<file path="src/rtl/ram_demo_pkg.sv">
// Shared types and defaults for the RAM demo fill/dump sequencer.
package ram_demo_pkg;

  localparam int unsigned StateW   = 3;
  localparam int unsigned DefAddrW = 8;
  localparam int unsigned DefDataW = 8;

  typedef enum logic [StateW-1:0] {
    StIdle,
    StFill,
    StRdAddr,
    StRdCap,
    StTxWait
  } state_e;

endpackage

</file>
<file path="src/rtl/ram_addr_ctr.sv">
// RAM address counter shared by the fill and dump paths; term flags the last location.
module ram_addr_ctr
  import ram_demo_pkg::*;
#(
  parameter int unsigned ADDR_W = DefAddrW
) (
  input  logic              clk,
  input  logic              rst,
  input  logic              clr,
  input  logic              inc,
  output logic [ADDR_W-1:0] cnt,
  output logic              term
);

  logic [ADDR_W-1:0] cnt_q, cnt_d;

  always_comb begin
    cnt_d = cnt_q;
    if (clr) begin
      cnt_d = '0;
    end else if (inc) begin
      cnt_d = cnt_q + 1'b1;
    end
  end

  always_ff @(posedge clk) begin
    if (rst) begin
      cnt_q <= '0;
    end else begin
      cnt_q <= cnt_d;
    end
  end

  assign cnt  = cnt_q;
  assign term = (cnt_q == '1);

endmodule

</file>
<file path="src/rtl/ram_dump_ctrl.sv">
// Fill/dump sequencer: writes a counting pattern into the RAM and streams it out via the UART.
// Define RAM_DUMP_CHK_EN to add the err_cnt read-back checker.
module ram_dump_ctrl
  import ram_demo_pkg::*;
#(
  parameter int unsigned ADDR_W    = DefAddrW,
  parameter int unsigned DATA_W    = DefDataW,
  parameter int unsigned RD_LAT    = 1,
  parameter int unsigned FILL_SEED = 0
) (
  input  logic              clk,
  input  logic              rst,
  input  logic              wr_start,
  input  logic              rd_start,
  output logic              ram_we,
  output logic [ADDR_W-1:0] ram_addr,
  output logic [DATA_W-1:0] ram_wdata,
  input  logic [DATA_W-1:0] ram_rdata,
  output logic              tx_en,
  output logic [DATA_W-1:0] tx_data,
  input  logic              tx_done,
  output logic              busy,
  output logic              filled,
`ifdef RAM_DUMP_CHK_EN
  output logic [ADDR_W:0]   err_cnt,
`endif
  output logic              dump_done
);

  state_e            state_q, state_d;
  logic              filled_q, filled_d;
  logic              tx_en_q, tx_en_d;
  logic              dump_done_q, dump_done_d;
  logic [DATA_W-1:0] tx_data_q, tx_data_d;
  logic [1:0]        lat_q, lat_d;
  logic              ctr_clr, ctr_inc, ctr_term;
  logic [ADDR_W-1:0] addr;
  logic [DATA_W-1:0] pattern;
  logic              rd_accept;

  ram_addr_ctr #(
    .ADDR_W(ADDR_W)
  ) u_addr_ctr (
    .clk (clk),
    .rst (rst),
    .clr (ctr_clr),
    .inc (ctr_inc),
    .cnt (addr),
    .term(ctr_term)
  );

  assign pattern   = DATA_W'(32'(addr) + FILL_SEED);
  assign rd_accept = (state_q == StIdle) && !wr_start && rd_start && filled_q;

  always_comb begin
    state_d     = state_q;
    filled_d    = filled_q;
    tx_data_d   = tx_data_q;
    lat_d       = lat_q;
    tx_en_d     = 1'b0;
    dump_done_d = 1'b0;
    ctr_clr     = 1'b0;
    ctr_inc     = 1'b0;
    unique case (state_q)
      StIdle: begin
        if (wr_start) begin
          state_d  = StFill;
          filled_d = 1'b0;
          ctr_clr  = 1'b1;
        end else if (rd_accept) begin
          state_d = StRdAddr;
          lat_d   = '0;
          ctr_clr = 1'b1;
        end
      end
      StFill: begin
        ctr_inc = 1'b1;
        if (ctr_term) begin
          state_d  = StIdle;
          filled_d = 1'b1;
        end
      end
      StRdAddr: begin
        // Hold the address for RD_LAT cycles so ram_rdata is valid in StRdCap.
        if (lat_q == 2'(RD_LAT - 1)) begin
          state_d = StRdCap;
          lat_d   = '0;
        end else begin
          lat_d = lat_q + 1'b1;
        end
      end
      StRdCap: begin
        tx_data_d = ram_rdata;
        tx_en_d   = 1'b1;
        state_d   = StTxWait;
      end
      StTxWait: begin
        if (tx_done) begin
          if (ctr_term) begin
            dump_done_d = 1'b1;
            ctr_clr     = 1'b1;
            state_d     = StIdle;
          end else begin
            ctr_inc = 1'b1;
            lat_d   = '0;
            state_d = StRdAddr;
          end
        end
      end
      default: state_d = StIdle;
    endcase
  end

  always_ff @(posedge clk) begin
    if (rst) begin
      state_q     <= StIdle;
      filled_q    <= 1'b0;
      tx_en_q     <= 1'b0;
      dump_done_q <= 1'b0;
      tx_data_q   <= '0;
      lat_q       <= '0;
    end else begin
      state_q     <= state_d;
      filled_q    <= filled_d;
      tx_en_q     <= tx_en_d;
      dump_done_q <= dump_done_d;
      tx_data_q   <= tx_data_d;
      lat_q       <= lat_d;
    end
  end

  assign ram_we    = (state_q == StFill);
  assign ram_addr  = addr;
  assign ram_wdata = ram_we ? pattern : '0;
  assign tx_en     = tx_en_q;
  assign tx_data   = tx_data_q;
  assign busy      = (state_q != StIdle);
  assign filled    = filled_q;
  assign dump_done = dump_done_q;

`ifdef RAM_DUMP_CHK_EN
  logic [ADDR_W:0] err_q, err_d;

  always_comb begin
    err_d = err_q;
    if (rd_accept) begin
      err_d = '0;
    end else if ((state_q == StRdCap) && (ram_rdata != pattern) && (err_q != '1)) begin
      err_d = err_q + 1'b1;
    end
  end

  always_ff @(posedge clk) begin
    if (rst) begin
      err_q <= '0;
    end else begin
      err_q <= err_d;
    end
  end

  assign err_cnt = err_q;
`endif

endmodule
</file>
<file path="config.mk">
export PLATFORM = asap7
export DESIGN_NAME = ram_dump_ctrl
export DESIGN_NICKNAME = d
export VERILOG_FILES = /design/src/rtl/ram_demo_pkg.sv /design/src/rtl/ram_addr_ctr.sv /design/src/rtl/ram_dump_ctrl.sv
export SDC_FILE = /design/constraint.sdc
export NUM_CORES = 1
export LEC_CHECK = 0
export BUFFER_PORTS_ARGS = -buffer_cell BUFx3_ASAP7_75t_R
export CAP_MARGIN = 20
export CELL_PAD_IN_SITES_DETAIL_PLACEMENT = 1
export CELL_PAD_IN_SITES_GLOBAL_PLACEMENT = 1
export CORE_MARGIN = 1.5
export CORE_UTILIZATION = 42
export CORNER = WC
export CTS_CLUSTER_SIZE = 28
export DETAILED_ROUTE_END_ITERATION = 6
export PLACE_DENSITY_LB_ADDON = 0.1
export SLEW_MARGIN = 20
export SYNTH_ARGS = -nofsm -noshare
export SYNTH_HDL_FRONTEND = slang
export SYNTH_SLANG_ARGS = --single-unit
</file>
<file path="constraint.sdc">
# times in ps, capacitances in fF
create_clock -name clk -period 700 [get_ports clk]
set_input_delay 70 -clock clk [delete_from_list [all_inputs] [get_ports clk]]
set_output_delay 70 -clock clk [all_outputs]
set_load 2 [all_outputs]
</file>
[Yosys cells after proc, flatten, opt, wreduce, memory -nomap -nowiden]
Index checks and enable logic that the tools add are counted.
Operators by class
  bitwise operators: 1
  reductions and logical operators: 14
  eq/ne operators: 13
  shift-type cells: 0
  div/mod/pow operators: 0
  magnitude comparators: 0
  $mul: 0
  mux-type cells: 26
  add/sub/neg operators: 2
Operators with widths (number)
  $mux W3: 5
  $pmux W3 S5: 1
  $mux W2: 6
  $ne A2 B2 Y1 const B: 6
  $mux W1: 9
  $add A8 B1 Y8 const B: 1
  $eq A8 B8 Y1 const B: 1
  $mux W8: 1
  $eq A3 B2 Y1 const B: 2
  $pmux W1 S2: 3
  $pmux W2 S3: 1
  $reduce_bool A3 Y1: 2
  $reduce_and A5 Y1: 1
  $reduce_and A4 Y1: 1
  $reduce_or A2 Y1: 2
  $eq A3 B1 Y1 const B: 1
  $eq A3 B3 Y1 const B: 1
  $logic_and A1 B1 Y1: 3
  $logic_not A3 Y1: 1
  $ne A3 B3 Y1 const B: 1
  $reduce_and A3 Y1: 1
  $add A2 B1 Y2 const B: 1
  $logic_not A2 Y1: 1
  $ne A2 B1 Y1 const B: 1
  other kinds (3): 3
Word-level totals
  memories: 0
  memory bits (writable): 0
  bits of input ports: 13
  latch bits: 0
  flip-flop bits (word level): 24
  output and inout port bits: 29
  memory bits (read-only): 0

[Logic depth before layout (Yosys ltp)]
Gate-level depths: netlist of the first run.
  depth after elaboration: 8
  mapped depth: 7
  mapped depth without buffers: 5

[Cells and area by module]
A second synthesis of the first run with hierarchy kept.
Unflattened totals
  cells, all modules: 163
  area total of the unflattened synthesis: 19.406 sq um
Modules (own cells, without submodules)
  ram_dump_ctrl: cells each 120, instances 1, area an instance 13.880 sq um, sequential area each 4.666 sq um
  ram_addr_ctr: cells each 43, instances 1, area an instance 5.526 sq um, sequential area each 2.333 sq um

[Worst setup path after synthesis of the first run]
No wires, ideal clock.
  path kind: reg-to-reg
  from: reg u_addr_ctr.cnt_q[0] (netlist: u_addr_ctr.cnt[0])
  to: reg u_addr_ctr.cnt_q[6] (netlist: u_addr_ctr.cnt[6])
  path slack: 287.6 ps
  cell stages (with the launch flop): 7
  buffers on the path: 1
  library setup time: 29.9 ps
  arrival: 382.5 ps
  period minus slack after synthesis: 412.4 ps
  required time: 670.1 ps
  cell sequence: DFFHQNx1 OR4x1 BUFx6f OR2x2 AOI21x1 OR5x1 AND3x1
On the way
  word-level cells in the longest chain between the ends: 5
  elaborated cells between the ends (all ways): 9
  those cells by class: add/sub (1); eq/ne (1); mux (6); reduce/logical (1)
Ends and longest elaborated chain
  start, declared: RTL line ram_addr_ctr.sv:15  | logic [ADDR_W-1:0] cnt_q, cnt_d;
  start signal, assigned: RTL line ram_addr_ctr.sv:30  | cnt_q <= cnt_d;
  $eq A8 B8 Y1: RTL line ram_addr_ctr.sv:35  | assign term = (cnt_q == '1);
  $mux W1: RTL line ram_dump_ctrl.sv:99  | if (ctr_term) begin
  $mux W1: RTL line ram_dump_ctrl.sv:98  | if (tx_done) begin
  $pmux W1 S2: RTL line ram_dump_ctrl.sv:64  | unique case (state_q)
  $reduce_or A2 Y1 (no line)
Parallel ways exist; a longest one is shown, timed or not.
A chain may end at the register's enable or synchronous reset.

[Worst setup path after layout of the first run]
  from: reg state_q[0]
  to: reg u_addr_ctr.cnt_q[6] (netlist: u_addr_ctr.cnt[6])
On the way
  word-level cells in the longest chain between the ends: 8
  elaborated cells between the ends (all ways): 11
  those cells by class: eq/ne (2); mux (4); reduce/logical (5)
Ends and longest elaborated chain
  start, declared: RTL line ram_dump_ctrl.sv:30  | state_e state_q, state_d;
  start signal, assigned: RTL line ram_dump_ctrl.sv:116  | state_q <= StIdle;
  start signal, assigned: RTL line ram_dump_ctrl.sv:123  | state_q <= state_d;
  $logic_not A3 Y1: RTL line ram_dump_ctrl.sv:53, ram_dump_ctrl.sv:64
  $logic_and A1 B1 Y1 (3 in series): RTL line ram_dump_ctrl.sv:53  | assign rd_accept = (state_q == StIdle) && !wr_start && rd_start && filled_q;
  $mux W1: RTL line ram_dump_ctrl.sv:70  | end else if (rd_accept) begin
  $mux W1: RTL line ram_dump_ctrl.sv:66  | if (wr_start) begin
  $pmux W1 S2: RTL line ram_dump_ctrl.sv:64
  $reduce_or A2 Y1 (no line)
Parallel ways exist; a longest one is shown, timed or not.

==> results of run 1 <==
[path summary, 6_finish.rpt]
path | cells after the start | from | slack, ps | end
worst min register to register | 2 | filled | 108 | filled
worst min-delay path | 3 | rst | 27 | state_q[2]
worst max register to register | 5 | state_q[0] | 258 | u_addr_ctr.cnt[6]
worst max-delay path | 5 | state_q[0] | 258 | u_addr_ctr.cnt[6]
[metal layers]
metal / GRT usage, % / share of wire (%) / vias to the layer above / wire [um]
M1: - / - / 580 / -
M2: 10.01 / 36 / 755 / 146
M3: 11.02 / 45 / 92 / 184
M4: 3.445 / 13 / 22 / 51
M5: 1.857 / 6.1 / 0 / 25
M6: 0 / 0 / 0 / 0
M7: 0 / 0 / - / 0
[power by group]
part	switching [mW]	total (mW)	internal (mW)	leakage [nW]
clock	0.00967	0.0152	0.00549	4.71
sequential	0.00465	0.0441	0.0394	61.3
combinational	0.0223	0.0418	0.0192	269
[synth_stat cells]
cell      count  share of area, %
OA211x2      18                11
BUFx2        15               5.8
NOR2x1        4               1.9
AND2x2        4               1.9
OR3x1         3               1.4
AOI21x1       2               1.2
OA21x2        3               1.6
AOI221x1      2               2.2
AO221x1       1              0.78
AND3x1       17               7.9
BUFx6f        1              0.78
BUFx3         2              0.93
OR4x1         3               1.6
INVx1        31               7.2
OA31x2        1               1.2
AND4x1        3               1.6
OR5x1         1              0.62
OAI21x1       4               2.5
NAND2x1      12               5.6
AND5x1        1              0.62
DFFHQNx1     24                37
XNOR2x2       2               1.7
AO21x1        3               1.4
OR2x2         2              0.93
[cells in the final DEF (no fill, tap or decap), types with 3 or more instances in the layout]
cell type   n
AND3x1     17
DFFHQNx1   24
NAND2x1    12
OR3x1       3
OA211x2    18
BUFx3      41
AO21x1      3
INVx1      31
AND4x1      3
OAI21x1     4
NOR2x1      4
OA21x2      3
OR4x1       3
BUFx2       4
AND2x2      4
[stage by stage]
| stage | power [mW] | instance area, um^2 | setup slack (ps) | hold slack (ps) | instances |
|---|---|---|---|---|---|
| global placement | 0.08676 | 22.32 | 268.8 | 95.27 | 230 |
| floorplan | 0.07860 | 18.75 | 287.6 | 61.32 | 159 |
| finish | 0.1011 | 22.73 | 257.7 | 27.42 | 235 |
| global route | 0.1050 | 22.73 | 241.0 | 23.14 | 235 |
| detailed placement | 0.08755 | 22.32 | 263.5 | 95.40 | 230 |
| CTS | 0.1017 | 22.66 | 258.4 | 2.490 | 234 |
[cell type report]
| type | instances | area [um^2] |
|---|---|---|
| fill | 331 | 20.31 |
| multi-input combinational | 86 | 8.981 |
| sequential | 24 | 6.998 |
| timing repair buffer | 42 | 3.660 |
| tap | 48 | 1.400 |
| inverter | 31 | 1.356 |
| clock buffer | 4 | 0.3353 |
[state kept, by name, indices dropped and copies added, names as in the netlist]
register,count
lat_q,2
tx_data,8
dump_done,1
u_addr_ctr.cnt,8
tx_en,1
filled,1
state_q,3
[critical path: cells and delay by family (launching register included)]
kind	cells	cell delay, ps
compound gates	1	67
simple gates	3	159
flops	1	125
buf+inv	1	69
[cells by family (layout without fill, tap and decap cells)]
family	Yosys count	in the layout
and+or+nand+nor	50	50
xor gates and xnor gates	2	2
buffers and inverters	49	77
DFF	24	24
AOI/OAI and AO/OA	34	34
==> flow_summary.yaml, run 1 <==
synthesis:
  synth_compound_area_share_pct: 22.08
  yosys.area_share.simple_pct: 24.11
  ys_types: 24
  yosysSeqAreaShare_pct: 37.33
  synthAdderAreaFrac_pct: 0
  synth_area_um2: 18.75
  synth_comb_area_leader: "simple AND/OR/NAND/NOR gates"
  syn_inst: 159
  synth-seq-cells: 24
  synth-xor-area-share_pct: 1.711
  syn_avg_cell_area_um2: 0.1179
  syn_nets: 172
  synth_warnings: 1
worst_setup_path:
  critPathLaunchType: "register"
  endpoint_kind: "register"
  required_ps: 754
  crit_path_cell_trace: "INVx1, AND2x2, AOI21x1, OR5x1, AND3x1"
  path_max_fanout: 10
  path_class: "register to register"
  crit_path_max_incr_delay_ps: 125
  cp.arrival_ps: 496
  crit_path_top_delay_cell: "DFFHQNx1"
drt:
  drc: 0
  postRouteAntennaNets: 0
  via_count: 1449
  postRouteWirelength_um: 407
  first_iter_violations: 28
  avgRoutedWirePerCell_um: 1.732
  dr.pass1.iters: 4
  routed_via_density: 6.166
sta:
  fmax_ghz: 2.261
  tightestPinTransition_ps: 229.1
  setup_viol: 0
  finalClockSkew_ps: 6.615
  max_slew_margin_pct: 28.42
  fin_tns_setup_ps: 0
  slew_violations: 0
  period_needed_ps: 442.3
  post-route-period-util_pct: 63.19
  grt_setup_unrepaired: "false"
  finalHoldViolCount: 0
clocking:
  cts.path.max_buffers: 2
  path_clk_slew_ps: 64
  post_cts.repair.setup_buffers: 0
  cts_buffers: 3
  clock_latency_ps: 73
  cts_tree: "built"
  cts.repair.resized: 0
  htreeDepth: 1
  root_buffer: "BUFx2"
  hold_buffers: 0
  numClockSinks: 24
placed_design:
  portBuffers: 41
  post-dp-hpwl_um: 326.2
  place_congestion: 0.5135
outcome:
  outcome: "completed"
hold_path:
  hp-class: "primary input to register"
power_and_ir_drop:
  leakagePower_nw: 335.3
  power_density_mw_per_mm2: 4446
  ir_worst_vdd_v: 0.001013
die:
  die_x_um: 9.681
  die_area_um2: 93.72
  num_rows: 24
  core_area_um2: 43.04
  start_util_pct: 43.56
  pin_count: 42
  die_h_um: 9.681
layout:
  postLayoutCoreUtil_pct: 52.81
  diodes: 0
  layout.nets: 201
  syn2layout_area_growth_pct: 21.23
  drive_gt1_share_pct: 40.64
job:
  cap_violations: 0
global_route:
  grt_max_degree: 19
  grt_pass1_vias: 1436
  grt_overflow: 0
  grtUsageTotal_pct: 5.406
  grt_pass1_wl_um: 648
(Power assumes the default switching activity.)
==> run 2, diff against run 1 <==
--- a/config.mk
+++ b/config.mk
@@ -10,7 +10,7 @@
 export CELL_PAD_IN_SITES_DETAIL_PLACEMENT = 1
 export CELL_PAD_IN_SITES_GLOBAL_PLACEMENT = 1
 export CORE_MARGIN = 1.5
-export CORE_UTILIZATION = 42
+export CORE_UTILIZATION = 39
 export CORNER = WC
 export CTS_CLUSTER_SIZE = 28
 export DETAILED_ROUTE_END_ITERATION = 6
==> constraint.sdc (replaced) <==
# times in ps, capacitances in fF
create_clock -name clk -period 452 [get_ports clk]
set_input_delay 45.2 -clock clk [delete_from_list [all_inputs] [get_ports clk]]
set_output_delay 45.2 -clock clk [all_outputs]
set_load 2 [all_outputs]
==> flow_summary.yaml, run 2 (synthesized netlist as in run 1, its figures left out) <==
outcome:
  outcome: "completed"
clocking:
  numClockSinks: 24
  root_buffer: "BUFx2"
  cts_tree: "built"
  post_cts.repair.setup_buffers: 0
  cts_buffers: 3
  path_clk_slew_ps: 69
  cts.repair.resized: 0
  cts.path.max_buffers: 2
  clock_latency_ps: 75
  htreeDepth: 1
layout:
  final_cell_mix: "BUFx3, INVx1, DFFHQNx1"
  drive_gt1_share_pct: 42.78
  layout.nets: 208
  diodes: 0
  postLayoutCoreUtil_pct: 49.88
  n_fill_cell: 338
  final_common_cell: "BUFx3"
  finalNonFillerCells: 244
  syn2layout_area_growth_pct: 24.11
power_and_ir_drop:
  power_density_mw_per_mm2: 6784
  ir_worst_vdd_v: 0.002099
  leakagePower_nw: 344.9
placed_design:
  place_ws_ps: 32.49
  post-dp-hpwl_um: 338
  portBuffers: 41
  place_congestion: 0.4903
  dp_cells: 238
sta:
  fin_tns_setup_ps: 0
  post-route-period-util_pct: 94.56
  fmax_ghz: 2.340
  finalClockSkew_ps: 8.173
  finalHoldViolCount: 0
  slew_violations: 0
  period_needed_ps: 427.4
  worst_slack_ps: 24.60
  tightestPinTransition_ps: 137.2
  whs_ps: 4.581
  setup_viol: 0
  max_slew_margin_pct: 57.12
  grt_setup_unrepaired: "false"
drt:
  postRouteAntennaNets: 0
  dr.pass1.iters: 3
  via_count: 1442
  avgRoutedWirePerCell_um: 1.746
  drc: 0
  routed_via_density: 5.910
  first_iter_violations: 38
  postRouteWirelength_um: 426
worst_setup_path:
  r2r_slack_ps: 25
  critPathLaunchType: "register"
  path_class: "register to register"
  endpoint_kind: "register"
  cp.arrival_ps: 489
  required_ps: 514
  path_max_fanout: 10
die:
  die_area_um2: 98.66
  start_util_pct: 40.19
  num_rows: 25
  pin_count: 42
  die_x_um: 9.933
  core_area_um2: 46.66
  die_h_um: 9.933
global_route:
  grtUsageTotal_pct: 5.271
  grt_pass1_wl_um: 686
  grt_pass1_vias: 1501
  grt_overflow: 0
  grt_max_degree: 19
job:
  cap_violations: 0
hold_path:
  hp-class: "primary input to register"
==> run 2: cell count changes in the layout (fill, tap and decap cells not counted), sizes merged <==
| cell | previous run | this run |
|---|---|---|
| BUF | 46 | 52 |
| INV | 31 | 32 |
==> run 2: path summary, 6_finish.rpt <==
check,from,endpoint,depth (start not counted)
max,state_q[1],u_addr_ctr.cnt[6],5
min reg2reg,filled,filled,2
min,rst,tx_en,3
max reg2reg,state_q[1],u_addr_ctr.cnt[6],5
==> run 2: stage by stage <==
step / total power [mW] / area (um^2)
4_1_cts: 0.1587 / 23.27
5_1_grt: 0.1633 / 23.27
2_1_floorplan: 0.1216 / 18.75
3_5_place_dp: 0.1383 / 22.83
6_report: 0.1579 / 23.27
3_3_place_gp: 0.1368 / 22.83
==> run 2: critical path, cell delays in order (launching register included) <==
cell      delay (ps)
DFFHQNx1         125
AND2x2            68
AND2x2            49
AOI21x1           72
OR5x1             63
AND3x1            36
==> run 2: repair_timing <==
action / CTS / global route
setup endpoints to repair: 0 / 0
endpoints found under the hold margin: 2 / 0
hold buffers: 2 / 0
==> run 2: final cells by class <==
type / instances / area [um^2] / area share (%)
clock inverters: 1 / 0.07290 / 0.3133
well taps: 50 / 1.458 / 6.266
flip-flops and latches: 24 / 6.998 / 30.08
multi-input cells: 86 / 8.981 / 38.60
repair buffers: 49 / 4.184 / 17.98
clock buffers: 3 / 0.2187 / 0.9398
inverters: 31 / 1.356 / 5.827
==> run 2: routing by layer <==
metal	vias up	global-route usage [%]	wire (um)	part of all wire, %
M3	59	11.47	216	51
M2	766	10.18	165	39
M5	0	1.532	17	4.0
M7	-	0	0	0
M6	0	0	0	0
M1	594	-	-	-
M4	23	2.219	27	6.3
==> run 2: report_power, final <==
group	leakage [nW]	internal, mW	switching, mW
sequential	61.3	0.0610	0.00649
combinational	280	0.0314	0.0366
clock	3.89	0.00622	0.0158
total	345	0.0987	0.0588
==> run 3, diff against run 2 <==
--- a/config.mk
+++ b/config.mk
@@ -14,6 +14,7 @@
 export CORNER = WC
 export CTS_CLUSTER_SIZE = 28
 export DETAILED_ROUTE_END_ITERATION = 6
+export HOLD_SLACK_MARGIN = 6.0
 export PLACE_DENSITY_LB_ADDON = 0.1
 export SLEW_MARGIN = 20
 export SYNTH_ARGS = -nofsm -noshare
==> flow_summary.yaml, run 3 (synthesized netlist as in run 1, its figures left out) <==
outcome:
  outcome: "completed"
power_and_ir_drop:
  power.total_uw: 158.8
  clockPowerShare_pct: 13.9
  switching_power_uw: 59.06
  power_density_mw_per_mm2: 6656
  p_int_uw: 99.35
  ir_worst_vdd_v: 0.002098
  leakagePower_nw: 352.5
  p_seq_share_pct: 42.6
  sw_frac_of_total_pct: 37.20
  combPwrFrac_pct: 43.6
layout:
  finalNonFillerCells: 252
  n_fill_cell: 341
  seq_area_um2: 6.998
  multiInputGateArea_um2: 8.981
  diodes: 0
  drive_gt1_share_pct: 45.05
  fin_area_um2: 23.85
  final_cell_mix: "BUFx3, INVx1, DFFHQNx1"
  syn2layout_area_growth_pct: 27.22
  layout.nets: 216
  final_common_cell: "BUFx3"
sta:
  tightestPinTransition_ps: 137.6
  fmax_ghz: 2.340
  post-route-period-util_pct: 94.57
  finalClockSkew_ps: 7.905
  finalHoldViolCount: 0
  period_needed_ps: 427.4
  slew_violations: 0
  grt_setup_unrepaired: "false"
  fin_tns_setup_ps: 0
  setup_viol: 0
  whs_ps: 7.285
  max_slew_margin_pct: 57.01
worst_setup_path:
  cp-startpoint: "state_q[1]"
  critPathLaunchType: "register"
  endpoint_kind: "register"
  r2r_start: "state_q[1]"
  reg2regPathDepth: 5
  cp.arrival_ps: 489
  r2r_slack_ps: 25
  r2r_end: "u_addr_ctr.cnt[6]"
  required_ps: 513
  path_class: "register to register"
  path_max_fanout: 10
clocking:
  cts_tree: "built"
  numClockSinks: 24
  cts.path.max_buffers: 2
  path_clk_slew_ps: 69
  root_buffer: "BUFx2"
  cts.repair.resized: 0
  htreeDepth: 1
  clock_latency_ps: 75
  cts_buffers: 3
hold_path:
  hold_end: "filled"
  hold_path_depth: 3
  hold_path.startpoint: "wr_start"
  hp-class: "primary input to register"
die:
  start_util_pct: 40.19
  pin_count: 42
  num_rows: 25
  die_x_um: 9.933
  die_h_um: 9.933
  core_area_um2: 46.66
  die_area_um2: 98.66
placed_design:
  placed_area_um2: 22.83
  portBuffers: 41
  dp_cells: 238
  post-dp-hpwl_um: 338
  place_congestion: 0.4903
drt:
  postRouteAntennaNets: 0
  postRouteWirelength_um: 431
  routed_via_density: 5.782
  dr.pass1.iters: 3
  via_count: 1457
  drc: 0
  avgRoutedWirePerCell_um: 1.710
  first_iter_violations: 27
global_route:
  grt_pass1_wl_um: 686
  grt_overflow: 0
  grt_max_degree: 19
  grtUsageTotal_pct: 5.271
  grt_pass1_vias: 1522
job:
  cap_violations: 0
run 3: cell count changes in the layout (fill, tap and decap cells not counted):
cell | before | now
BUFx2 | 10 | 18
run 3: power by group through the flow:
stage	sequential, mW	clock, mW	combinational, mW
floorplan	0.0680	0	0.0536
global placement	0.0695	0	0.0673
detailed placement	0.0698	0	0.0685
CTS	0.0676	0.0222	0.0694
global route	0.0681	0.0234	0.0727
finish	0.0676	0.0220	0.0692
run 3: worst max path at each step:
stage | end | slack, ps | depth (start not counted)
global placement | u_addr_ctr.cnt[6] | 43 | 5
CTS | u_addr_ctr.cnt[6] | 24 | 5
floorplan | u_addr_ctr.cnt[6] | 40 | 6
finish | u_addr_ctr.cnt[6] | 25 | 5
global route | u_addr_ctr.cnt[6] | 12 | 5
detailed placement | u_addr_ctr.cnt[6] | 32 | 5
run 3: critical path, cell delays in order, from the launching register on:
cell and delay, ps:
DFFHQNx1 125, AND2x2 68, AND2x2 49, AOI21x1 72
OR5x1 63, AND3x1 36
run 3: repair_timing:
| item | CTS | global route |
|---|---|---|
| endpoints found under the hold margin | 7 | 4 |
| setup buffers | 0 | 0 |
| hold buffers | 6 | 4 |
run 3: final cells by class:
cell class	count	area share [%]
clock inverters	1	0.3056
clock buffers	3	0.9169
multi-input cells	86	37.65
inverters	31	5.685
repair buffers	57	19.99
well taps	50	6.112
flip-flops and latches	24	29.34
run 3: through the flow:
| step | setup slack (ps) | util (%) |
|---|---|---|
| global route | 11.68 | 51.13 |
| floorplan | 39.56 | - |
| detailed placement | 32.49 | 48.94 |
| global placement | 43.43 | 48.94 |
| CTS | 23.51 | 50.50 |
| finish | 24.56 | 51.13 |
run 3: routing by layer:
layer | track usage, % | vias to the layer above | wire (um) | part of all wire (%)
M1 | - | 610 | - | -
M2 | 9.920 | 769 | 161 | 37
M3 | 11.41 | 55 | 217 | 50
M4 | 2.506 | 23 | 33 | 7.7
M5 | 1.617 | 0 | 18 | 4.2
M6 | 0 | 0 | 0 | 0
M7 | 0 | - | 0 | 0
